`src/rtl/uart_axi_pkg.sv`:
```
// Shared types and helpers for the uart-to-axi controller: command opcodes,
// error codes, ASCII constants, parser states and a hex-digit decoder.
package uart_axi_pkg;

    typedef enum logic [1:0] {
        OP_NONE = 2'd0,
        OP_WR   = 2'd1,
        OP_RD   = 2'd2,
        OP_BR   = 2'd3
    } cmd_op_e;

    typedef enum logic [1:0] {
        ERR_NONE    = 2'd0,
        ERR_BADCHAR = 2'd1,
        ERR_OVERRUN = 2'd2
    } err_code_e;

    typedef enum logic [3:0] {
        ST_IDLE = 4'd0,
        ST_OP_B = 4'd1,
        ST_SP1  = 4'd2,
        ST_ADDR = 4'd3,
        ST_SP2  = 4'd4,
        ST_DATA = 4'd5,
        ST_LEN  = 4'd6,
        ST_EOL  = 4'd7,
        ST_HOLD = 4'd8,
        ST_SKIP = 4'd9
    } parse_st_e;

    localparam logic [7:0] C_CR = 8'h0D;
    localparam logic [7:0] C_LF = 8'h0A;
    localparam logic [7:0] C_SP = 8'h20;

    // Returns {valid, nibble}; valid is 0 for anything outside 0-9, a-f, A-F.
    function automatic logic [4:0] hex2nib(input logic [7:0] c);
        logic [7:0] v;
        if (c >= 8'h30 && c <= 8'h39) begin
            v = c - 8'h30;
            return {1'b1, v[3:0]};
        end else if (c >= 8'h61 && c <= 8'h66) begin
            v = c - 8'h57;
            return {1'b1, v[3:0]};
        end else if (c >= 8'h41 && c <= 8'h46) begin
            v = c - 8'h37;
            return {1'b1, v[3:0]};
        end
        return 5'd0;
    endfunction

endpackage

```
`src/rtl/uart_cmd_parser.sv`:
```
// Decodes ASCII write / read / burst-read lines from the UART into command
// descriptors for the AXI engine; malformed lines are skipped and flagged.
module uart_cmd_parser
    import uart_axi_pkg::*;
#(
    parameter int P_ADDR_W = 16,
    parameter int P_DATA_W = 32
) (
    input  logic                aclk,
    input  logic                rstn,
    input  logic [7:0]          i_rx_data,
    input  logic                i_rx_valid,
    output logic                o_cmd_valid,
    input  logic                i_cmd_ready,
    output logic [1:0]          o_cmd_op,
    output logic [P_ADDR_W-1:0] o_cmd_addr,
    output logic [P_DATA_W-1:0] o_cmd_wdata,
    output logic [7:0]          o_cmd_len,
    output logic                o_err,
    output logic [1:0]          o_err_code
);

    localparam int L_ADDR_DIG = P_ADDR_W / 4;
    localparam int L_DATA_DIG = P_DATA_W / 4;
    localparam int L_MAX_DIG  = (L_ADDR_DIG > L_DATA_DIG) ? L_ADDR_DIG : L_DATA_DIG;
    localparam int L_CNT_W    = $clog2(L_MAX_DIG + 1);

    localparam logic [L_CNT_W-1:0] L_ADDR_LAST = L_CNT_W'(L_ADDR_DIG - 1);
    localparam logic [L_CNT_W-1:0] L_DATA_LAST = L_CNT_W'(L_DATA_DIG - 1);
    localparam logic [L_CNT_W-1:0] L_LEN_LAST  = L_CNT_W'(1);

    parse_st_e             r_state;
    cmd_op_e               r_op;
    logic [P_ADDR_W-1:0]   r_addr;
    logic [P_DATA_W-1:0]   r_wdata;
    logic [7:0]            r_len;
    logic [L_CNT_W-1:0]    r_cnt;
    logic                  r_valid;
    logic                  r_err;
    err_code_e             r_err_code;

    logic [4:0]            w_hex;
    logic                  w_is_hex;
    logic [3:0]            w_nib;
    logic                  w_is_cr;
    logic                  w_bad;

    assign w_hex    = hex2nib(i_rx_data);
    assign w_is_hex = w_hex[4];
    assign w_nib    = w_hex[3:0];
    assign w_is_cr  = (i_rx_data == C_CR);

    // Whether the current byte breaks the grammar in the current state.
    always_comb begin
        w_bad = 1'b0;
        case (r_state)
            ST_IDLE: begin
                case (i_rx_data)
                    "w", "W", "r", "R", "b", "B", C_CR, C_LF, C_SP: w_bad = 1'b0;
                    default:                                        w_bad = 1'b1;
                endcase
            end
            ST_OP_B:                  w_bad = !(i_rx_data == "r" || i_rx_data == "R");
            ST_SP1, ST_SP2:           w_bad = (i_rx_data != C_SP);
            ST_ADDR, ST_DATA, ST_LEN: w_bad = !w_is_hex;
            ST_EOL:                   w_bad = !w_is_cr;
            default:                  w_bad = 1'b0;
        endcase
    end

    always_ff @(posedge aclk or negedge rstn) begin
        if (!rstn) begin
            r_state    <= ST_IDLE;
            r_op       <= OP_NONE;
            r_addr     <= '0;
            r_wdata    <= '0;
            r_len      <= '0;
            r_cnt      <= '0;
            r_valid    <= 1'b0;
            r_err      <= 1'b0;
            r_err_code <= ERR_NONE;
        end else begin
            r_err <= 1'b0;
            if (r_state == ST_HOLD) begin
                // A byte arriving while a descriptor is pending is always an overrun,
                // even on the very edge the handshake completes.
                if (i_cmd_ready) begin
                    r_state <= ST_IDLE;
                    r_valid <= 1'b0;
                    r_op    <= OP_NONE;
                    r_addr  <= '0;
                    r_wdata <= '0;
                    r_len   <= '0;
                    r_cnt   <= '0;
                end
                if (i_rx_valid) begin
                    r_err      <= 1'b1;
                    r_err_code <= ERR_OVERRUN;
                end
            end else if (i_rx_valid) begin
                if (w_bad) begin
                    r_err      <= 1'b1;
                    r_err_code <= ERR_BADCHAR;
                    r_op       <= OP_NONE;
                    r_addr     <= '0;
                    r_wdata    <= '0;
                    r_len      <= '0;
                    r_cnt      <= '0;
                    r_state    <= w_is_cr ? ST_IDLE : ST_SKIP;
                end else begin
                    case (r_state)
                        ST_IDLE: begin
                            case (i_rx_data)
                                "w", "W": begin r_op <= OP_WR; r_state <= ST_SP1; end
                                "r", "R": begin r_op <= OP_RD; r_state <= ST_SP1; end
                                "b", "B": r_state <= ST_OP_B;
                                default:  r_state <= ST_IDLE;
                            endcase
                        end
                        ST_OP_B: begin
                            r_op    <= OP_BR;
                            r_state <= ST_SP1;
                        end
                        ST_SP1: begin
                            r_cnt   <= '0;
                            r_state <= ST_ADDR;
                        end
                        ST_ADDR: begin
                            r_addr <= {r_addr[P_ADDR_W-5:0], w_nib};
                            if (r_cnt == L_ADDR_LAST) begin
                                r_cnt   <= '0;
                                r_state <= (r_op == OP_RD) ? ST_EOL : ST_SP2;
                            end else begin
                                r_cnt <= r_cnt + L_CNT_W'(1);
                            end
                        end
                        ST_SP2: r_state <= (r_op == OP_WR) ? ST_DATA : ST_LEN;
                        ST_DATA: begin
                            r_wdata <= {r_wdata[P_DATA_W-5:0], w_nib};
                            if (r_cnt == L_DATA_LAST) begin
                                r_cnt   <= '0;
                                r_state <= ST_EOL;
                            end else begin
                                r_cnt <= r_cnt + L_CNT_W'(1);
                            end
                        end
                        ST_LEN: begin
                            r_len <= {r_len[3:0], w_nib};
                            if (r_cnt == L_LEN_LAST) begin
                                r_cnt   <= '0;
                                r_state <= ST_EOL;
                            end else begin
                                r_cnt <= r_cnt + L_CNT_W'(1);
                            end
                        end
                        ST_EOL: begin
                            r_valid <= 1'b1;
                            r_state <= ST_HOLD;
                        end
                        ST_SKIP: begin
                            if (w_is_cr) r_state <= ST_IDLE;
                        end
                        default: r_state <= ST_IDLE;
                    endcase
                end
            end
        end
    end

    assign o_cmd_valid = r_valid;
    assign o_cmd_op    = r_op;
    assign o_cmd_addr  = r_addr;
    assign o_cmd_wdata = r_wdata;
    assign o_cmd_len   = r_len;
    assign o_err       = r_err;
    assign o_err_code  = r_err_code;

endmodule

```
`config.mk`:
```
export PLATFORM = ihp-sg13g2
export DESIGN_NAME = uart_cmd_parser
export DESIGN_NICKNAME = d
export VERILOG_FILES = /design/src/rtl/uart_axi_pkg.sv /design/src/rtl/uart_cmd_parser.sv
export SDC_FILE = /design/constraint.sdc
export NUM_CORES = 1
export LEC_CHECK = 0
export BUFFER_PORTS_ARGS = -buffer_cell sg13g2_buf_4
export CAP_MARGIN = 10
export CELL_PAD_IN_SITES_DETAIL_PLACEMENT = 1
export CELL_PAD_IN_SITES_GLOBAL_PLACEMENT = 1
export CORE_UTILIZATION = 47
export CTS_CLUSTER_SIZE = 4
export DETAILED_ROUTE_END_ITERATION = 10
export GPL_TIMING_DRIVEN = 0
export HOLD_SLACK_MARGIN = 0.08
export PLACE_DENSITY = 0.92
export SKIP_LAST_GASP = 1
export SLEW_MARGIN = 20
export SYNTH_ARGS = -nofsm -noshare
export SYNTH_HDL_FRONTEND = slang
export SYNTH_SLANG_ARGS = --single-unit
```
`constraint.sdc`:
```
create_clock -name aclk -period 2.7 [get_ports aclk]
set_input_delay 0.675 -clock aclk [delete_from_list [all_inputs] [get_ports aclk]]
set_output_delay 0.675 -clock aclk [all_outputs]
set_load 0.005 [all_outputs]
```
`ihp-sg13g2_excerpts/config.mk`:
```
# Some lines of ihp-sg13g2/config.mk
# The design's config.mk overrides what is set with ?=.
export DONT_USE_CELLS += \
sg13g2_lgcp_1 \
sg13g2_sighold \
sg13g2_slgcp_1 \
sg13g2_dfrbp_2
export CORE_MARGIN ?= 17.5
export PLACE_DENSITY ?= 0.65
export MIN_ROUTING_LAYER    ?= Metal2
export MAX_ROUTING_LAYER    ?= Metal5
```
`ihp-sg13g2_excerpts/tech.lef`:
```
# Some lines of ihp-sg13g2/lef/sg13g2_tech.lef
LAYER Metal1
  TYPE ROUTING ;
  DIRECTION HORIZONTAL ;
  PITCH 0.42 ;
  WIDTH 0.16 ;
END Metal1
LAYER Metal2
  TYPE ROUTING ;
  DIRECTION VERTICAL ;
  PITCH 0.48 ;
  WIDTH 0.20 ;
END Metal2
LAYER Metal3
  TYPE ROUTING ;
  DIRECTION HORIZONTAL ;
  PITCH 0.42 ;
  WIDTH 0.20 ;
END Metal3
LAYER Metal4
  TYPE ROUTING ;
  DIRECTION VERTICAL ;
  PITCH 0.48 ;
  WIDTH 0.20 ;
END Metal4
LAYER Metal5
  TYPE ROUTING ;
  DIRECTION HORIZONTAL ;
  PITCH 0.42 ;
  WIDTH 0.20 ;
END Metal5
# Some lines of ihp-sg13g2/lef/sg13g2_stdcell.lef
SITE CoreSite
  CLASS CORE ;
  SIZE 0.48 BY 3.78 ;
END CoreSite
```
`ihp-sg13g2_excerpts/setRC.tcl`:
```
# Some lines of ihp-sg13g2/setRC.tcl
# Resistance in kohm and capacitance in pF, per um of wire. Final timing uses extracted values instead.
set_layer_rc -layer Metal2 -resistance 2.53519E-03 -capacitance 1.69121E-04
set_layer_rc -layer Metal3 -resistance 1.54329E-03 -capacitance 1.82832E-04
set_layer_rc -layer Metal4 -resistance 6.31424E-04 -capacitance 1.66454E-04
set_layer_rc -layer Metal5 -resistance 6.84051E-04 -capacitance 8.57431E-05
set_wire_rc -signal -resistance 2.07259E-03 -capacitance 1.73072E-04
set_wire_rc -clock -resistance 2.48603E-03 -capacitance 1.44812E-04
```
`ihp-sg13g2_excerpts/cells.lib`:
```
/* Parts of the Liberty data used for synthesis and timing (excerpt, values as in the source). It
   holds, for a selection of cell families, the type with the most total area after synthesis of the
   first run. It also covers part of the worst setup path after layout of the first run. Delay
   tables are given for some arcs of that path. Other cells, attributes and tables are omitted. */
/* ihp-sg13g2/lib/sg13g2_stdcell_typ_1p20V_25C.lib */
library (sg13g2_stdcell_typ_1p20V_25C) {
  delay_model : table_lookup;
  capacitive_load_unit (1,pf);
  leakage_power_unit : "1pW";
  time_unit : "1ns";
  voltage_unit : "1V";
  nom_temperature : 25;
  nom_voltage : 1.2;
  operating_conditions (sg13g2_stdcell_typ_1p20V_25C) {
    process : 1;
    temperature : 25;
    voltage : 1.2;
  }
  lu_table_template (TIMING_DELAY_7x7ds1) {
    variable_1 : input_net_transition;
    variable_2 : total_output_net_capacitance;
  }
  cell (sg13g2_a21o_1) {
    area : 12.7008;
    cell_leakage_power : 158.296;
    pin (X) {
      direction : "output";
      function : "((A1*A2)+B1)";
    }
    pin (A1) {
      direction : "input";
      capacitance : 0.00271758;
    }
    pin (A2) {
      direction : "input";
      capacitance : 0.00280734;
    }
    pin (B1) {
      direction : "input";
      capacitance : 0.00263163;
    }
  }
  cell (sg13g2_buf_4) {
    area : 14.5152;
    pin (X) {
      direction : "output";
      function : "A";
      timing () {
        related_pin : "A";
        timing_sense : positive_unate;
        timing_type : combinational;
        cell_fall (TIMING_DELAY_7x7ds1) {
          index_1 ("0.0186, 0.0966, 0.174, 0.3294, 0.6408, 1.263, 2.5074");
          index_2 ("0.001, 0.0936, 0.156, 0.2592, 0.432, 0.72, 1.2");
          values ( \
            "0.0624446, 0.126646, 0.162059, 0.219971, 0.3164, 0.47678, 0.744084", \
            "0.0998451, 0.165055, 0.200625, 0.258456, 0.354944, 0.515315, 0.782426", \
            "0.124525, 0.191821, 0.227359, 0.285247, 0.381483, 0.541902, 0.809068", \
            "0.159644, 0.231784, 0.267445, 0.325087, 0.421314, 0.581694, 0.848629", \
            "0.206049, 0.287523, 0.324136, 0.381138, 0.476863, 0.636349, 0.903047", \
            "0.260422, 0.356317, 0.393672, 0.451581, 0.546171, 0.704788, 0.970741", \
            "0.316414, 0.433542, 0.476436, 0.536923, 0.632485, 0.792146, 1.05667" \
          );
        }
      }
    }
    pin (A) {
      direction : "input";
      capacitance : 0.00370215;
    }
  }
  cell (sg13g2_dfrbpq_1) {
    area : 48.9888;
    cell_leakage_power : 510.516;
    pin (Q) {
      direction : "output";
      function : "IQ";
    }
    pin (CLK) {
      direction : "input";
      capacitance : 0.00276968;
    }
    pin (D) {
      direction : "input";
      capacitance : 0.00141962;
    }
    pin (RESET_B) {
      direction : "input";
      capacitance : 0.00508666;
    }
    ff (IQ,IQN) {
      clear : "RESET_B'";
      clocked_on : "CLK";
      next_state : "D";
    }
  }
  cell (sg13g2_inv_1) {
    area : 5.4432;
    cell_leakage_power : 63.0032;
    pin (Y) {
      direction : "output";
      function : "!(A)";
    }
    pin (A) {
      direction : "input";
      capacitance : 0.00286745;
    }
  }
  cell (sg13g2_nand2_1) {
    area : 7.2576;
    cell_leakage_power : 81.2456;
    pin (Y) {
      direction : "output";
      function : "!(A*B)";
      timing () {
        related_pin : "B";
        timing_sense : negative_unate;
        timing_type : combinational;
        cell_fall (TIMING_DELAY_7x7ds1) {
          index_1 ("0.0186, 0.0966, 0.174, 0.3294, 0.6408, 1.263, 2.5074");
          index_2 ("0.001, 0.0234, 0.039, 0.0648, 0.108, 0.18, 0.3");
          values ( \
            "0.0350609, 0.128175, 0.191859, 0.297118, 0.473446, 0.766725, 1.25585", \
            "0.0596944, 0.16506, 0.229528, 0.335047, 0.5114, 0.805367, 1.2942", \
            "0.0739712, 0.196359, 0.264002, 0.370969, 0.547623, 0.84148, 1.33094", \
            "0.0923331, 0.247586, 0.323694, 0.43819, 0.618674, 0.913244, 1.40263", \
            "0.116725, 0.327295, 0.421046, 0.55329, 0.750662, 1.05624, 1.54838", \
            "0.151386, 0.445147, 0.56843, 0.735453, 0.970356, 1.31214, 1.83084", \
            "0.202186, 0.606791, 0.781096, 1.00635, 1.30755, 1.72415, 2.31785" \
          );
        }
      }
    }
    pin (A) {
      direction : "input";
      capacitance : 0.00288593;
    }
    pin (B) {
      direction : "input";
      capacitance : 0.00297812;
    }
  }
  cell (sg13g2_o21ai_1) {
    area : 9.072;
    cell_leakage_power : 126.64;
    pin (Y) {
      direction : "output";
      function : "!((A1+A2)*B1)";
    }
    pin (A1) {
      direction : "input";
      capacitance : 0.00337155;
    }
    pin (A2) {
      direction : "input";
      capacitance : 0.0033406;
    }
    pin (B1) {
      direction : "input";
      capacitance : 0.00320963;
    }
  }
}
```
Yosys cells after proc, flatten, opt, wreduce, memory -nomap -nowiden --
Cells that the tools add are included.
Storage, ports and cells: bits in latches 0, word-level logic and storage cells 144, memory bits (writable) 0, memory bits (read-only) 0, output and inout bits 62, flip-flop bits (word level) 70, memories 0
Cells by class: bitwise gates (word level) 0, shifts and indexed selects 0, multipliers 0, muxes and demuxes 63, $lt $le $gt $ge 6, $add $sub $neg 4, reductions and logical operators 31, eq/ne operators 31, div/mod/pow operators 0
Operator list (count):
- $mux W32 | 5
- $mux W16 | 5
- $mux W4 | 15
- $eq A8 B7 Y1 const B | 6
- $mux W8 | 5
- $pmux W4 S9 | 1
- $eq A4 B3 Y1 const B | 5
- $mux W2 | 10
- $mux W5 | 4
- $eq A8 B4 Y1 const B | 2
- $ge A8 B7 Y1 const B | 2
- $le A8 B7 Y1 const B | 2
- $ne A4 B4 Y1 const B | 4
- $pmux W4 S4 | 1
- $mux W1 | 13
- $eq A4 B2 Y1 const B | 3
- $pmux W2 S2 | 3
- $reduce_and A3 Y1 | 4
- $reduce_bool A3 Y1 | 3
- $reduce_or A9 Y1 | 1
- $eq A4 B1 Y1 const B | 2
- $eq A4 B4 Y1 const B | 2
- $eq A8 B6 Y1 const B | 1
- $ge A8 B6 Y1 const B | 1
- 24 further kinds | 35

Depth between registers and ports, before layout --
Gate-level depths: netlist of the first run.
depth after elaboration 11, mapped depth 11

Least setup slack after synthesis of the first run --
No wires, ideal clock.
path kind input port to flip-flop, from input i_rx_data[2], to register r_wdata[2] (netlist: o_cmd_wdata[2]), data arrival time 1.783 ns, data required time 2.571 ns, stages 11, slack 0.788 ns, cell sequence buf_8 -> nor2_2 -> nand4_1 -> a22oi_1 -> nand3_1 -> buf_4 -> nor2_2 -> nand3_1 -> buf_4 -> buf_8 -> o21ai_1
On the way: cells in the longest elaborated chain, start to end 11, elaborated cells on any way between the ends 42, those cells by class 3 x add/sub; 6 x order compare; 10 x eq/ne; 13 x mux; 10 x reduce/logical
Ends and longest elaborated chain:
- from (decl) | RTL line uart_cmd_parser.sv:11 | input logic [7:0] i_rx_data,
- $ge A8 B7 Y1 / $le A8 B7 Y1 (equally long branches) | RTL line uart_axi_pkg.sv:44 | end else if (c >= 8'h41 && c <= 8'h46) begin
- $logic_and A1 B1 Y1 | RTL line uart_axi_pkg.sv:44
- $mux W1 | RTL line uart_axi_pkg.sv:44
- $mux W1 | RTL line uart_axi_pkg.sv:41 | end else if (c >= 8'h61 && c <= 8'h66) begin
- $mux W1 | RTL line uart_axi_pkg.sv:38 | if (c >= 8'h30 && c <= 8'h39) begin
- $mux W5 | RTL line uart_axi_pkg.sv:48 | return 5'd0;
- $logic_not A1 Y1 | RTL line uart_cmd_parser.sv:65 | ST_ADDR, ST_DATA, ST_LEN: w_bad = !w_is_hex;
- $pmux W1 S5 | RTL line uart_cmd_parser.sv:56 | case (r_state)
- $mux W32 | RTL line uart_cmd_parser.sv:101 | if (w_bad) begin
- $mux W32 | RTL line uart_cmd_parser.sv:100 | end else if (i_rx_valid) begin
- $mux W32 | RTL line uart_cmd_parser.sv:84 | if (r_state == ST_HOLD) begin
- to (signal assigned) | RTL line uart_cmd_parser.sv:139 | r_wdata <= {r_wdata[P_DATA_W-5:0], w_nib};
- to (decl) | RTL line uart_cmd_parser.sv:35 | logic [P_DATA_W-1:0] r_wdata;
Several ways; a longest one is shown, not always the timed one. The select of a mux whose other input is x is not followed. A chain may end at the register's enable or synchronous reset.

Worst setup path after layout of the first run --
from input i_rx_data[0], to register r_wdata[0] (netlist: o_cmd_wdata[0])
Same word-level chain as after synthesis.

The excerpt's cells in the synthesized netlist of the first run --
Instances and area:
- dfrbpq_1 | count 70, area 3429.2 um2
- o21ai_1 | count 79, area 716.7 um2
- nand2_1 | count 70, area 508.0 um2
- inv_1 | count 56, area 304.8 um2
- a21o_1 | count 15, area 190.5 um2
- buf_4 | count 3, area 43.5 um2
- other types (27) | count 151, area 1587.3 um2
- all cells | count 444, area 6780.1 um2

Cell delays on the worst setup path of the routed design of the first run --
With extracted wires. A load is pins plus wire; the timer also models wire resistance, so a delay can differ from the table's value at that load.
Start of the path: path kind input port to flip-flop, arrival at the input port 0.6750 ns
Arc by arc:
- buf_4 | pins A to X, transitions fall to fall, input wire delay 0.0001 ns, input slew 0.0001 ns, load 0.0207 pF, cell delay 0.0672 ns
- buf_16 | pins A to X, transitions fall to fall, input wire delay 0.0001 ns, input slew 0.0291 ns, load 0.0155 pF, cell delay 0.0707 ns
- buf_1 | pins A to X, transitions fall to fall, input wire delay 0.0003 ns, input slew 0.0193 ns, load 0.0392 pF, cell delay 0.1435 ns
- nor2_2 | pins B to Y, transitions fall to rise, input wire delay 0.0001 ns, input slew 0.1262 ns, load 0.0214 pF, cell delay 0.1360 ns
- nand4_1 | pins D to Y, transitions rise to fall, input wire delay 0.0002 ns, input slew 0.1191 ns, load 0.0136 pF, cell delay 0.2167 ns
- a22oi_1 | pins A2 to Y, transitions fall to rise, input wire delay 0.0001 ns, input slew 0.1910 ns, load 0.0087 pF, cell delay 0.1636 ns
- nand3_1 | pins B to Y, transitions rise to fall, input wire delay 0.0001 ns, input slew 0.1142 ns, load 0.0072 pF, cell delay 0.1240 ns
- buf_4 | pins A to X, transitions fall to fall, input wire delay 0.0001 ns, input slew 0.0892 ns, load 0.0116 pF, cell delay 0.1037 ns
- buf_1 | pins A to X, transitions fall to fall, input wire delay 0.0002 ns, input slew 0.0261 ns, load 0.0377 pF, cell delay 0.1429 ns
- o21ai_1 | pins A1 to Y, transitions fall to rise, input wire delay 0.0003 ns, input slew 0.1218 ns, load 0.0093 pF, cell delay 0.1620 ns
- buf_2 | pins A to X, transitions rise to rise, input wire delay 0.0001 ns, input slew 0.1288 ns, load 0.0268 pF, cell delay 0.1436 ns
- buf_1 | pins A to X, transitions rise to rise, input wire delay 0.0003 ns, input slew 0.0664 ns, load 0.0210 pF, cell delay 0.1289 ns
- buf_1 | pins A to X, transitions rise to rise, input wire delay 0.0002 ns, input slew 0.0933 ns, load 0.0492 pF, cell delay 0.2194 ns
- nand2_1 | pins B to Y, transitions rise to fall, input wire delay 0.0003 ns, input slew 0.2048 ns, load 0.0049 pF, cell delay 0.1000 ns
- o21ai_1 | pins B1 to Y, transitions fall to rise, input wire delay 0.0000 ns, input slew 0.0602 ns, load 0.0064 pF, cell delay 0.0599 ns
End of the path: data arrival time 2.6597 ns, data required time 2.8891 ns, slack 0.2294 ns

==> out/results.ini, run 1 <==
[status]
outcome = complete, but fails checks
violations = fanout limit

[final_layout]
area.growth.synth_to_final_pct = 25.5
drive_gt1_frac = 0.191
fillers = 946
fin_nets = 580
regArea_sq_um = 3430
n_antenna_cell = 0
post-route-util = 0.608
multi_input_area_sq_um = 2680

[setup_path]
path_cells = buf_4 -> buf_16 -> buf_1 -> nor2_2 -> nand4_1 -> a22oi_1 -> nand3_1 -> buf_4 -> buf_1 -> o21ai_1 -> buf_2 -> buf_1 -> buf_1 -> nand2_1 -> o21ai_1
reg2reg_slack_ps = 540
required_ps = 2890
cp_max_fo = 8
critPathLaunch = i_rx_data[0]
startpoint_type = input port
crit_type = input port to flip-flop
timing.rr.start = r_state[3]
r2r_cells = 13
critPathSlowestCell = nand4_1
path_buf_inv = 8
crit_family = buffers and inverters
r2r-end = o_cmd_wdata[0]
max_stage_delay_ps = 220
critPathCaptureType = flip-flop
cpMostUsedCell = buf_1
arrival_ps = 2660

[sta]
drv_fanout = 1
period_minus_slack_ps = 2470
finalCritPeriodShare = 0.915
slew_violations = 0
setup_viol = 0
rsz0062_at_grt = false
max_freq_mhz = 405
relSlewSlack = 0.849
clock_skew_ps = 5.98
hold_violations = 0
finalSetupTns_ps = 0
worst_pin_slew_ps = 379

[synthesis]
ys_ff_latch = 70
yosys_warnings = 1
ys_seq_area_frac = 0.506
synth_common_cells = o21ai_1, dfrbpq_1, nand2_1
synthesis.area_sq_um = 6780
yosysUniqueCellTypes = 33
synth_top_flop_cell = dfrbpq_1
synth.avg_cell_area_sq_um = 15.3
synth_area_leaders = dfrbpq_1, o21ai_1, nand2_1, inv_1, a21o_1
syn-num-nets = 456
synth_top_cell_by_area = dfrbpq_1
synth.most_common_cell = o21ai_1
netlist.area_leader.share = 0.506
syn-instance-count = 444

[power]
ir_drop_mv = 8.27
power.total_uw = 3510
p_leak_uw = 0.338
p_per_area_nw_per_um2 = 412

[route]
wl_metal3_um = 7310
ant_nets = 0
avgViaCountPerCell = 6.51
drtIter0Drc = 259
firstDrtPassIters = 4
via_count = 3750
routed_wl_um = 18200
drc = 0
wl_metal2_um = 10200
wl_metal4_um = 639
wl_per_cell_um = 31.5

[global_route]
grt_pass1_wl_um = 28000
grt_max_degree = 17
grt_pass1_vias = 3779
grt_usage = 0.103
antenna_found_initial = 0
grt-ovfl-total = 0

[floorplan]
fp-row-count = 31
well_tap_count = 0
core_area_sq_um = 14000
start_util = 0.484
io_pins = 74
die_h_um = 155
fp.dieW_um = 155
dieArea_sq_um = 24100

[hold_path]
min_path_cells = 2
holdCritStartpoint = o_err_code[0]
hold_end = o_err_code[0]
hold_path.class = flip-flop to flip-flop

[clock_tree]
cts_setup_buffers = 0
cts_resized = 0
tritoncts = built
clkSinkCount = 70
clockRootBuffer = buf_4
htree_num_levels = 4
cts.reportedPaths.clkPinSlew_ps = 30
numCtsBuffers = 17
clock_latency_ps = 340
cts_buffer_depth = 2
cts_hold_buf = 0

[place]
hpwl_um = 12400
numPortBuffers = 72
place_congestion = 0.464

[run]
maxCapViolations = 0

worst register-to-register path, stage by stage, from the launching register on:
cell and delay (ps):
dfrbpq_1 230, buf_1 130, buf_1 180, inv_1 210
nand4_1 80, nand3_1 120, buf_4 100, buf_1 140
o21ai_1 160, buf_2 140, buf_1 130, buf_1 220
nand2_1 100, o21ai_1 60
final cells by class:
cell class | instances | area share
Buffer | 28 | 0.0435
Multi-Input combinational cell | 290 | 0.314
Timing Repair Buffer | 105 | 0.151
Inverter | 56 | 0.0358
Clock inverter | 10 | 0.00640
Clock buffer | 17 | 0.0460
Sequential cell | 70 | 0.403
state kept, by name, indices dropped and copies added (netlist names):
| signal | count |
|---|---|
| o_cmd_addr | 16 |
| o_cmd_len | 8 |
| o_cmd_op | 2 |
| o_cmd_valid | 1 |
| o_cmd_wdata | 32 |
| o_err | 1 |
| o_err_code | 2 |
| r_cnt | 4 |
| r_state | 4 |
where the power goes:
part / switching [uW] / internal, uW
clock network: 332 / 458
logic: 701 / 428
registers: 56.2 / 1530
total: 1090 / 2420
through the flow:
step / instances / hold WS (ps) / cell area, sq um / setup WS (ps)
floorplan: 444 / 269 / 6780 / 788
global placement: 516 / 275 / 7830 / 457
detailed placement: 546 / 279 / 8040 / -110
CTS: 573 / 290 / 8490 / 145
global route: 576 / 310 / 8510 / 82.3
finish: 576 / 293 / 8510 / 229
routing by layer:
| layer | track usage | part of all wire | up-vias |
|---|---|---|---|
| Metal3 | 0.147 | 0.40 | 114 |
| Metal5 | 0 | 0 | - |
| Metal4 | 0.000953 | 0.035 | 0 |
| Metal2 | 0.282 | 0.56 | 1858 |
| Metal1 | - | - | 1778 |
layout by cell type, fill, tap and decap left out, types with 3 or more instances in the layout:
cell type / n
dfrbpq_1: 70
buf_8: 22
mux2_1: 3
buf_1: 46
nor3_1: 7
and2_1: 9
inv_1: 66
nand4_1: 8
nand2b_1: 7
a22oi_1: 9
nand2_1: 70
o21ai_1: 79
buf_4: 76
buf_2: 5
nor4_1: 3
nand3_1: 11
nor2_1: 14
a21o_1: 15
nor2b_1: 14
a21oi_1: 21
or2_1: 3
logic make-up after synthesis:
logic type,Yosys count,share of synthesized area
AOI/OAI and AO/OA,126,0.181
buffers and inverters,84,0.0996
xor gates and xnor gates,4,0.00856
and+or+nand+nor,157,0.197
DFF,70,0.506
muxes,3,0.00803
worst max-delay path by stage:
stage,to,slack (ps),cells after the start
2_1_floorplan,o_cmd_wdata[2],790,11
3_3_place_gp,o_cmd_wdata[2],460,12
6_report,o_cmd_wdata[0],230,15
3_5_place_dp,o_cmd_wdata[11],-110,15
5_1_grt,o_cmd_wdata[16],80,15
4_1_cts,o_cmd_addr[12],150,15
No activity file was read; power rests on OpenSTA's default activity.
==> run 2, diff against run 1 <==
--- a/config.mk
+++ b/config.mk
@@ -9,12 +9,12 @@
 export CAP_MARGIN = 10
 export CELL_PAD_IN_SITES_DETAIL_PLACEMENT = 1
 export CELL_PAD_IN_SITES_GLOBAL_PLACEMENT = 1
-export CORE_UTILIZATION = 47
+export CORE_UTILIZATION = 48
+export CTS_BUF_LIST = sg13g2_buf_8
 export CTS_CLUSTER_SIZE = 4
 export DETAILED_ROUTE_END_ITERATION = 10
-export GPL_TIMING_DRIVEN = 0
 export HOLD_SLACK_MARGIN = 0.08
-export PLACE_DENSITY = 0.92
+export PLACE_DENSITY = 0.93
 export SKIP_LAST_GASP = 1
 export SLEW_MARGIN = 20
 export SYNTH_ARGS = -nofsm -noshare
==> run 2 against run 1 <==
- the flow still finishes with violations (fanout limit)
- largest power group unchanged
- clock power about the same
- sequential cell count unchanged
- routed wire length decreased by 4.7%
==> out/results.ini, run 2 (same netlist as run 1, synthesis figures left out) <==
[clock_tree]
htree_num_levels = 4  ; unchanged
cts_resized = 0  ; unchanged
cts_buffer_depth = 2  ; unchanged
numCtsBuffers = 17  ; unchanged
clkSinkCount = 70  ; unchanged
clock_latency_ps = 230  ; -110 ps
clockRootBuffer = buf_8
tritoncts = built
cts_hold_buf = 0  ; unchanged
cts.reportedPaths.clkPinSlew_ps = 30  ; about the same
cts_setup_buffers = 0  ; unchanged

[route]
via_count = 3611  ; -3.7%
routed_wl_um = 17300  ; -4.7%
wl_per_cell_um = 31.1  ; -1.3%
ant_nets = 0  ; unchanged
drtIter0Drc = 314  ; +21%
avgViaCountPerCell = 6.49  ; -0.24%
firstDrtPassIters = 4  ; unchanged
drc = 0  ; unchanged

[global_route]
grt_pass1_vias = 3695  ; -2.2%
grt-ovfl-total = 0  ; unchanged
grt_pass1_wl_um = 27300  ; -2.4%
grt_max_degree = 17  ; unchanged
grt_usage = 0.102  ; -0.00167
antenna_found_initial = 0  ; unchanged

[run]
maxCapViolations = 0  ; unchanged

[sta]
drv_fanout = 1  ; unchanged
clock_skew_ps = 8.52  ; +2.54 ps
finalCritPeriodShare = 0.908  ; -0.00721
max_freq_mhz = 408  ; +0.79%
worst_pin_slew_ps = 425  ; +46.7 ps
finalSetupTns_ps = 0  ; unchanged
setup_viol = 0  ; unchanged
rsz0062_at_grt = false
slew_violations = 0  ; unchanged
relSlewSlack = 0.830  ; -0.0186
period_minus_slack_ps = 2450  ; -19.5 ps
hold_violations = 0  ; unchanged

[power]
p_leak_uw = 0.342  ; +1.3%
ir_drop_mv = 6.13  ; -26%
p_per_area_nw_per_um2 = 412  ; -0.11%
power.total_uw = 3390  ; -3.5%

[setup_path]
r2r-end = o_cmd_wdata[0]
critPathCaptureType = flip-flop
reg2reg_slack_ps = 560  ; +20 ps
startpoint_type = input port
timing.rr.start = r_state[3]
path_cells = buf_4 -> buf_1 -> and2_1 -> nand4_1 -> nand2_1 -> nand3_1 -> o21ai_1 -> buf_1 -> buf_1 -> buf_1 -> nand2_1 -> o21ai_1
critPathLaunch = i_rx_data[2]
cpMostUsedCell = buf_1
r2r_cells = 10  ; -3
critPathSlowestCell = o21ai_1
cp_max_fo = 8  ; unchanged
required_ps = 2780  ; -110 ps
crit_type = input port to flip-flop
arrival_ps = 2530  ; -130 ps
max_stage_delay_ps = 240  ; +20 ps

[place]
placed_cell_area_sq_um = 7770  ; -3.4%
place_congestion = 0.464  ; about the same
hpwl_um = 12400  ; about the same
numPortBuffers = 73  ; +1.4%

[final_layout]
area.growth.synth_to_final_pct = 21.3
post-route-util = 0.592  ; -0.0157
drive_gt1_frac = 0.176  ; -0.0147
final_common_cell = o21ai_1
n_antenna_cell = 0  ; unchanged
largest_register_ffs = 32  ; unchanged
final_cell_mix = o21ai_1, buf_4, nand2_1, dfrbpq_1, inv_1
fin_nets = 560  ; -3.4%
fillers = 952  ; +0.63%
final_area_sq_um = 8220  ; -3.4%

[floorplan]
io_pins = 74  ; unchanged
fp.dieW_um = 154  ; -0.81%
dieArea_sq_um = 23700  ; -1.6%
well_tap_count = 0  ; unchanged
fp-row-count = 31  ; unchanged
start_util = 0.488  ; +0.00392
core_area_sq_um = 13900  ; -0.80%
die_h_um = 154  ; -0.81%

[hold_path]
hold_path.class = flip-flop to flip-flop
holdCritStartpoint = o_cmd_len[7]
min_path_cells = 2  ; unchanged
hold_end = o_cmd_len[7]

[status]
violations = fanout limit
outcome = complete, but fails checks

## run 2: changes by cell type in the layout (fill, tap and decap cells not counted)
cell,before,now
buf_1,46,38
buf_16,1,0
buf_2,5,1
buf_4,76,74
buf_8,22,17
## run 2: worst max path at each step
stage	slack [ps]	cells after the start	end
6_report	250	12	o_cmd_wdata[0]
5_1_grt	110	12	o_cmd_wdata[4]
4_1_cts	280	12	o_cmd_wdata[0]
3_5_place_dp	140	12	o_cmd_wdata[4]
3_3_place_gp	340	9	o_cmd_wdata[25]
2_1_floorplan	790	11	o_cmd_wdata[2]
## run 2: power by group
| part | switching [uW] | total [uW] | internal (uW) |
|---|---|---|---|
| logic | 639 | 993 | 354 |
| clock network | 320 | 790 | 469 |
| registers | 68.4 | 1600 | 1540 |
| total | 1030 | 3390 | 2360 |
## run 2: layout make-up
type                       count  area [sq um]  area share
sequential                    70          3430       0.417
clock inverter                10          54.4     0.00662
multi-input combinational    290          2680       0.325
inverter                      56           305      0.0371
clock buffer                  17           401      0.0488
timing repair buffer         113          1360       0.165
## run 2: worst max-delay path: cells and delay by family
kind | cells | cell delay (ps)
AND/OR/NAND/NOR | 5 | 790
buffers and inverters | 5 | 760
AO/OA/AOI/OAI | 2 | 300
## run 2: stage by stage
step,cells,hold slack (ps),worst slack [ps]
final,556,288,249
after global routing,556,312,115
after CTS,556,289,280
after detailed placement,529,280,141
after global placement,528,276,341
after floorplan,444,269,788
## run 2: metal layers
metal   vias up  track usage  wire, um
Metal1     1740            -         -
Metal3      118        0.137      6800
Metal4        0     0.000773       556
Metal2     1753        0.288      9950
Metal5        -            0         0
==> run 3, diff against run 2 <==
--- a/config.mk
+++ b/config.mk
@@ -13,6 +13,7 @@
 export CTS_BUF_LIST = sg13g2_buf_8
 export CTS_CLUSTER_SIZE = 4
 export DETAILED_ROUTE_END_ITERATION = 10
+export GPL_TIMING_DRIVEN = 0
 export HOLD_SLACK_MARGIN = 0.08
 export PLACE_DENSITY = 0.93
 export SKIP_LAST_GASP = 1
==> run 3 against run 2 <==
- the run still ends with fanout limit unresolved
- cell count up 5.4%
- sequential power about the same
- first-iteration DRC count decreased by 1.9%
- highest routed layer unchanged
- critical path depth up 3
- count of clock-buffer cells in the layout unchanged
- critical endpoint is now o_cmd_addr[15]
==> out/results.ini, run 3 (same netlist as run 1, synthesis figures left out) <==
[status]
outcome = complete, but fails checks
violations = fanout limit

[sta]
finalSetupTns_ps = 0  ; unchanged
finalCritPeriodShare = 0.949  ; +0.0413
max_freq_mhz = 390  ; -4.3%
drv_fanout = 1  ; unchanged
clock_skew_ps = 5.58  ; -2.94 ps
setup_viol = 0  ; unchanged
period_minus_slack_ps = 2560  ; +111 ps
slew_violations = 0  ; unchanged
worst_pin_slew_ps = 388  ; -37.4 ps
relSlewSlack = 0.845  ; +0.0149
hold_violations = 0  ; unchanged

[global_route]
grt_usage = 0.105  ; +0.00277
grt_pass1_vias = 3798  ; +2.8%
grt-ovfl-total = 0  ; unchanged
grt_max_degree = 17  ; unchanged
grt_pass1_wl_um = 28000  ; +2.6%
antenna_found_initial = 0  ; unchanged

[clock_tree]
htree_num_levels = 4  ; unchanged
tritoncts = built
clockRootBuffer = buf_8
cts_buffer_depth = 2  ; unchanged
cts_hold_buf = 0  ; unchanged
clkSinkCount = 70  ; unchanged
clock_latency_ps = 230  ; about the same
numCtsBuffers = 17  ; unchanged
cts.reportedPaths.clkPinSlew_ps = 30  ; about the same

[final_layout]
fin_nets = 590  ; +5.4%
final_area_sq_um = 8600  ; +4.6%
area.growth.synth_to_final_pct = 26.9
final_common_cell = o21ai_1
layout.cells.non_filler = 586  ; +5.4%
n_antenna_cell = 0  ; unchanged
regArea_sq_um = 3430  ; unchanged
largest_register_ffs = 32  ; unchanged
final_cell_mix = o21ai_1, buf_4, nand2_1, dfrbpq_1, inv_1
fillers = 934  ; -1.9%
drive_gt1_frac = 0.198  ; +0.0217
multi_input_area_sq_um = 2680  ; unchanged

[route]
avgViaCountPerCell = 6.49  ; about the same
wl_metal2_um = 10400  ; +4.6%
firstDrtPassIters = 4  ; unchanged
wl_metal4_um = 1030  ; +85%
wl_metal3_um = 7520  ; +11%
drc = 0  ; unchanged
via_count = 3805  ; +5.4%
ant_nets = 0  ; unchanged
routed_wl_um = 19000  ; +9.5%
drtIter0Drc = 308  ; -1.9%
wl_per_cell_um = 32.3  ; +3.9%

[place]
place_congestion = 0.464  ; about the same
dpl.cell_count = 546  ; +3.2%
placed_cell_area_sq_um = 8040  ; +3.5%
numPortBuffers = 72  ; -1.4%
hpwl_um = 12400  ; -0.38%

[setup_path]
critPathSlowestCell = nand4_1
max_stage_delay_ps = 210  ; -30 ps
startpoint_type = input port
crit_family = buffers and inverters
critPathCaptureType = flip-flop
arrival_ps = 2630  ; +100 ps
crit_type = input port to flip-flop
path_cells = buf_4 -> buf_16 -> buf_1 -> nor2_2 -> nand4_1 -> a22oi_1 -> nand3_1 -> buf_4 -> buf_1 -> nor2_2 -> nand3_1 -> buf_4 -> buf_8 -> buf_1 -> o21ai_1
path_buf_inv = 8  ; +3
required_ps = 2770  ; about the same
cp_max_fo = 8  ; unchanged

[floorplan]
fp.dieW_um = 154  ; unchanged
dieArea_sq_um = 23700  ; unchanged
core_area_sq_um = 13900  ; unchanged
fp-row-count = 31  ; unchanged
well_tap_count = 0  ; unchanged
die_h_um = 154  ; unchanged
start_util = 0.488  ; unchanged
io_pins = 74  ; unchanged

[power]
p_leak_uw = 0.322  ; -6.1%
p_per_area_nw_per_um2 = 409  ; -0.63%
ir_drop_mv = 4.19  ; -32%

[hold_path]
hold_path.class = flip-flop to flip-flop

[run]
maxCapViolations = 0  ; unchanged

## run 3: changes by cell type in the layout (fill, tap and decap cells not counted)
| cell | previous run | this run |
|---|---|---|
| buf_1 | 38 | 50 |
| buf_16 | 0 | 1 |
| buf_2 | 1 | 11 |
| buf_8 | 17 | 23 |
| buf_4 | 74 | 75 |
## run 3: worst paths after layout
check,start,endpoint,slack (ps),cells past startpoint
worst max register to register,r_state[1],o_cmd_addr[15],530,14
worst min-delay path,o_cmd_wdata[28],o_cmd_wdata[28],290,2
worst max-delay path,i_rx_data[0],o_cmd_addr[15],140,15
max in group asynchronous,rstn,o_cmd_wdata[21],1100,5
worst min register to register,o_cmd_wdata[28],o_cmd_wdata[28],290,2
min in group asynchronous,rstn,r_cnt[3],820,2
## run 3: timing repair
action                     in CTS  in global routing
setup buffers                   0                 13
hold endpoints to repair        0                  0
gates resized for setup         0                  4
setup endpoints to repair       0                 36
## run 3: power breakdown
part	total, uW	switching, uW	internal (uW)
clock	787	317	469
combinational	1140	705	437
sequential	1590	56.3	1540
total	3520	1080	2440
## run 3: final cells by class
type,instances,area share
Multi-Input combinational cell,290,0.311
Inverter,56,0.0354
Clock inverter,10,0.00633
Timing Repair Buffer,115,0.159
Buffer,28,0.0430
Clock buffer,17,0.0466
Sequential cell,70,0.399
## run 3: worst min-delay path: stages, from the launching register on
cell	delay (ps)
dfrbpq_1	180
nand2_1	40
o21ai_1	40
## run 3: per-stage QoR
stage	utilization	total power, uW	worst slack (ps)	hold WS, ps
final	0.619	3520	137	291
after global routing	0.619	3680	-52.8	311
after CTS	0.612	3460	10.6	291
after detailed placement	0.579	2660	-128	282
after global placement	0.563	2570	452	275
after floorplan	-	2270	788	269
## run 3: metal layers
layer,vias to the layer above,share of wire,track usage
Metal1,1803,-,-
Metal2,1855,0.55,0.294
Metal3,147,0.40,0.142
Metal4,0,0.054,0.00155
Metal5,-,0,0
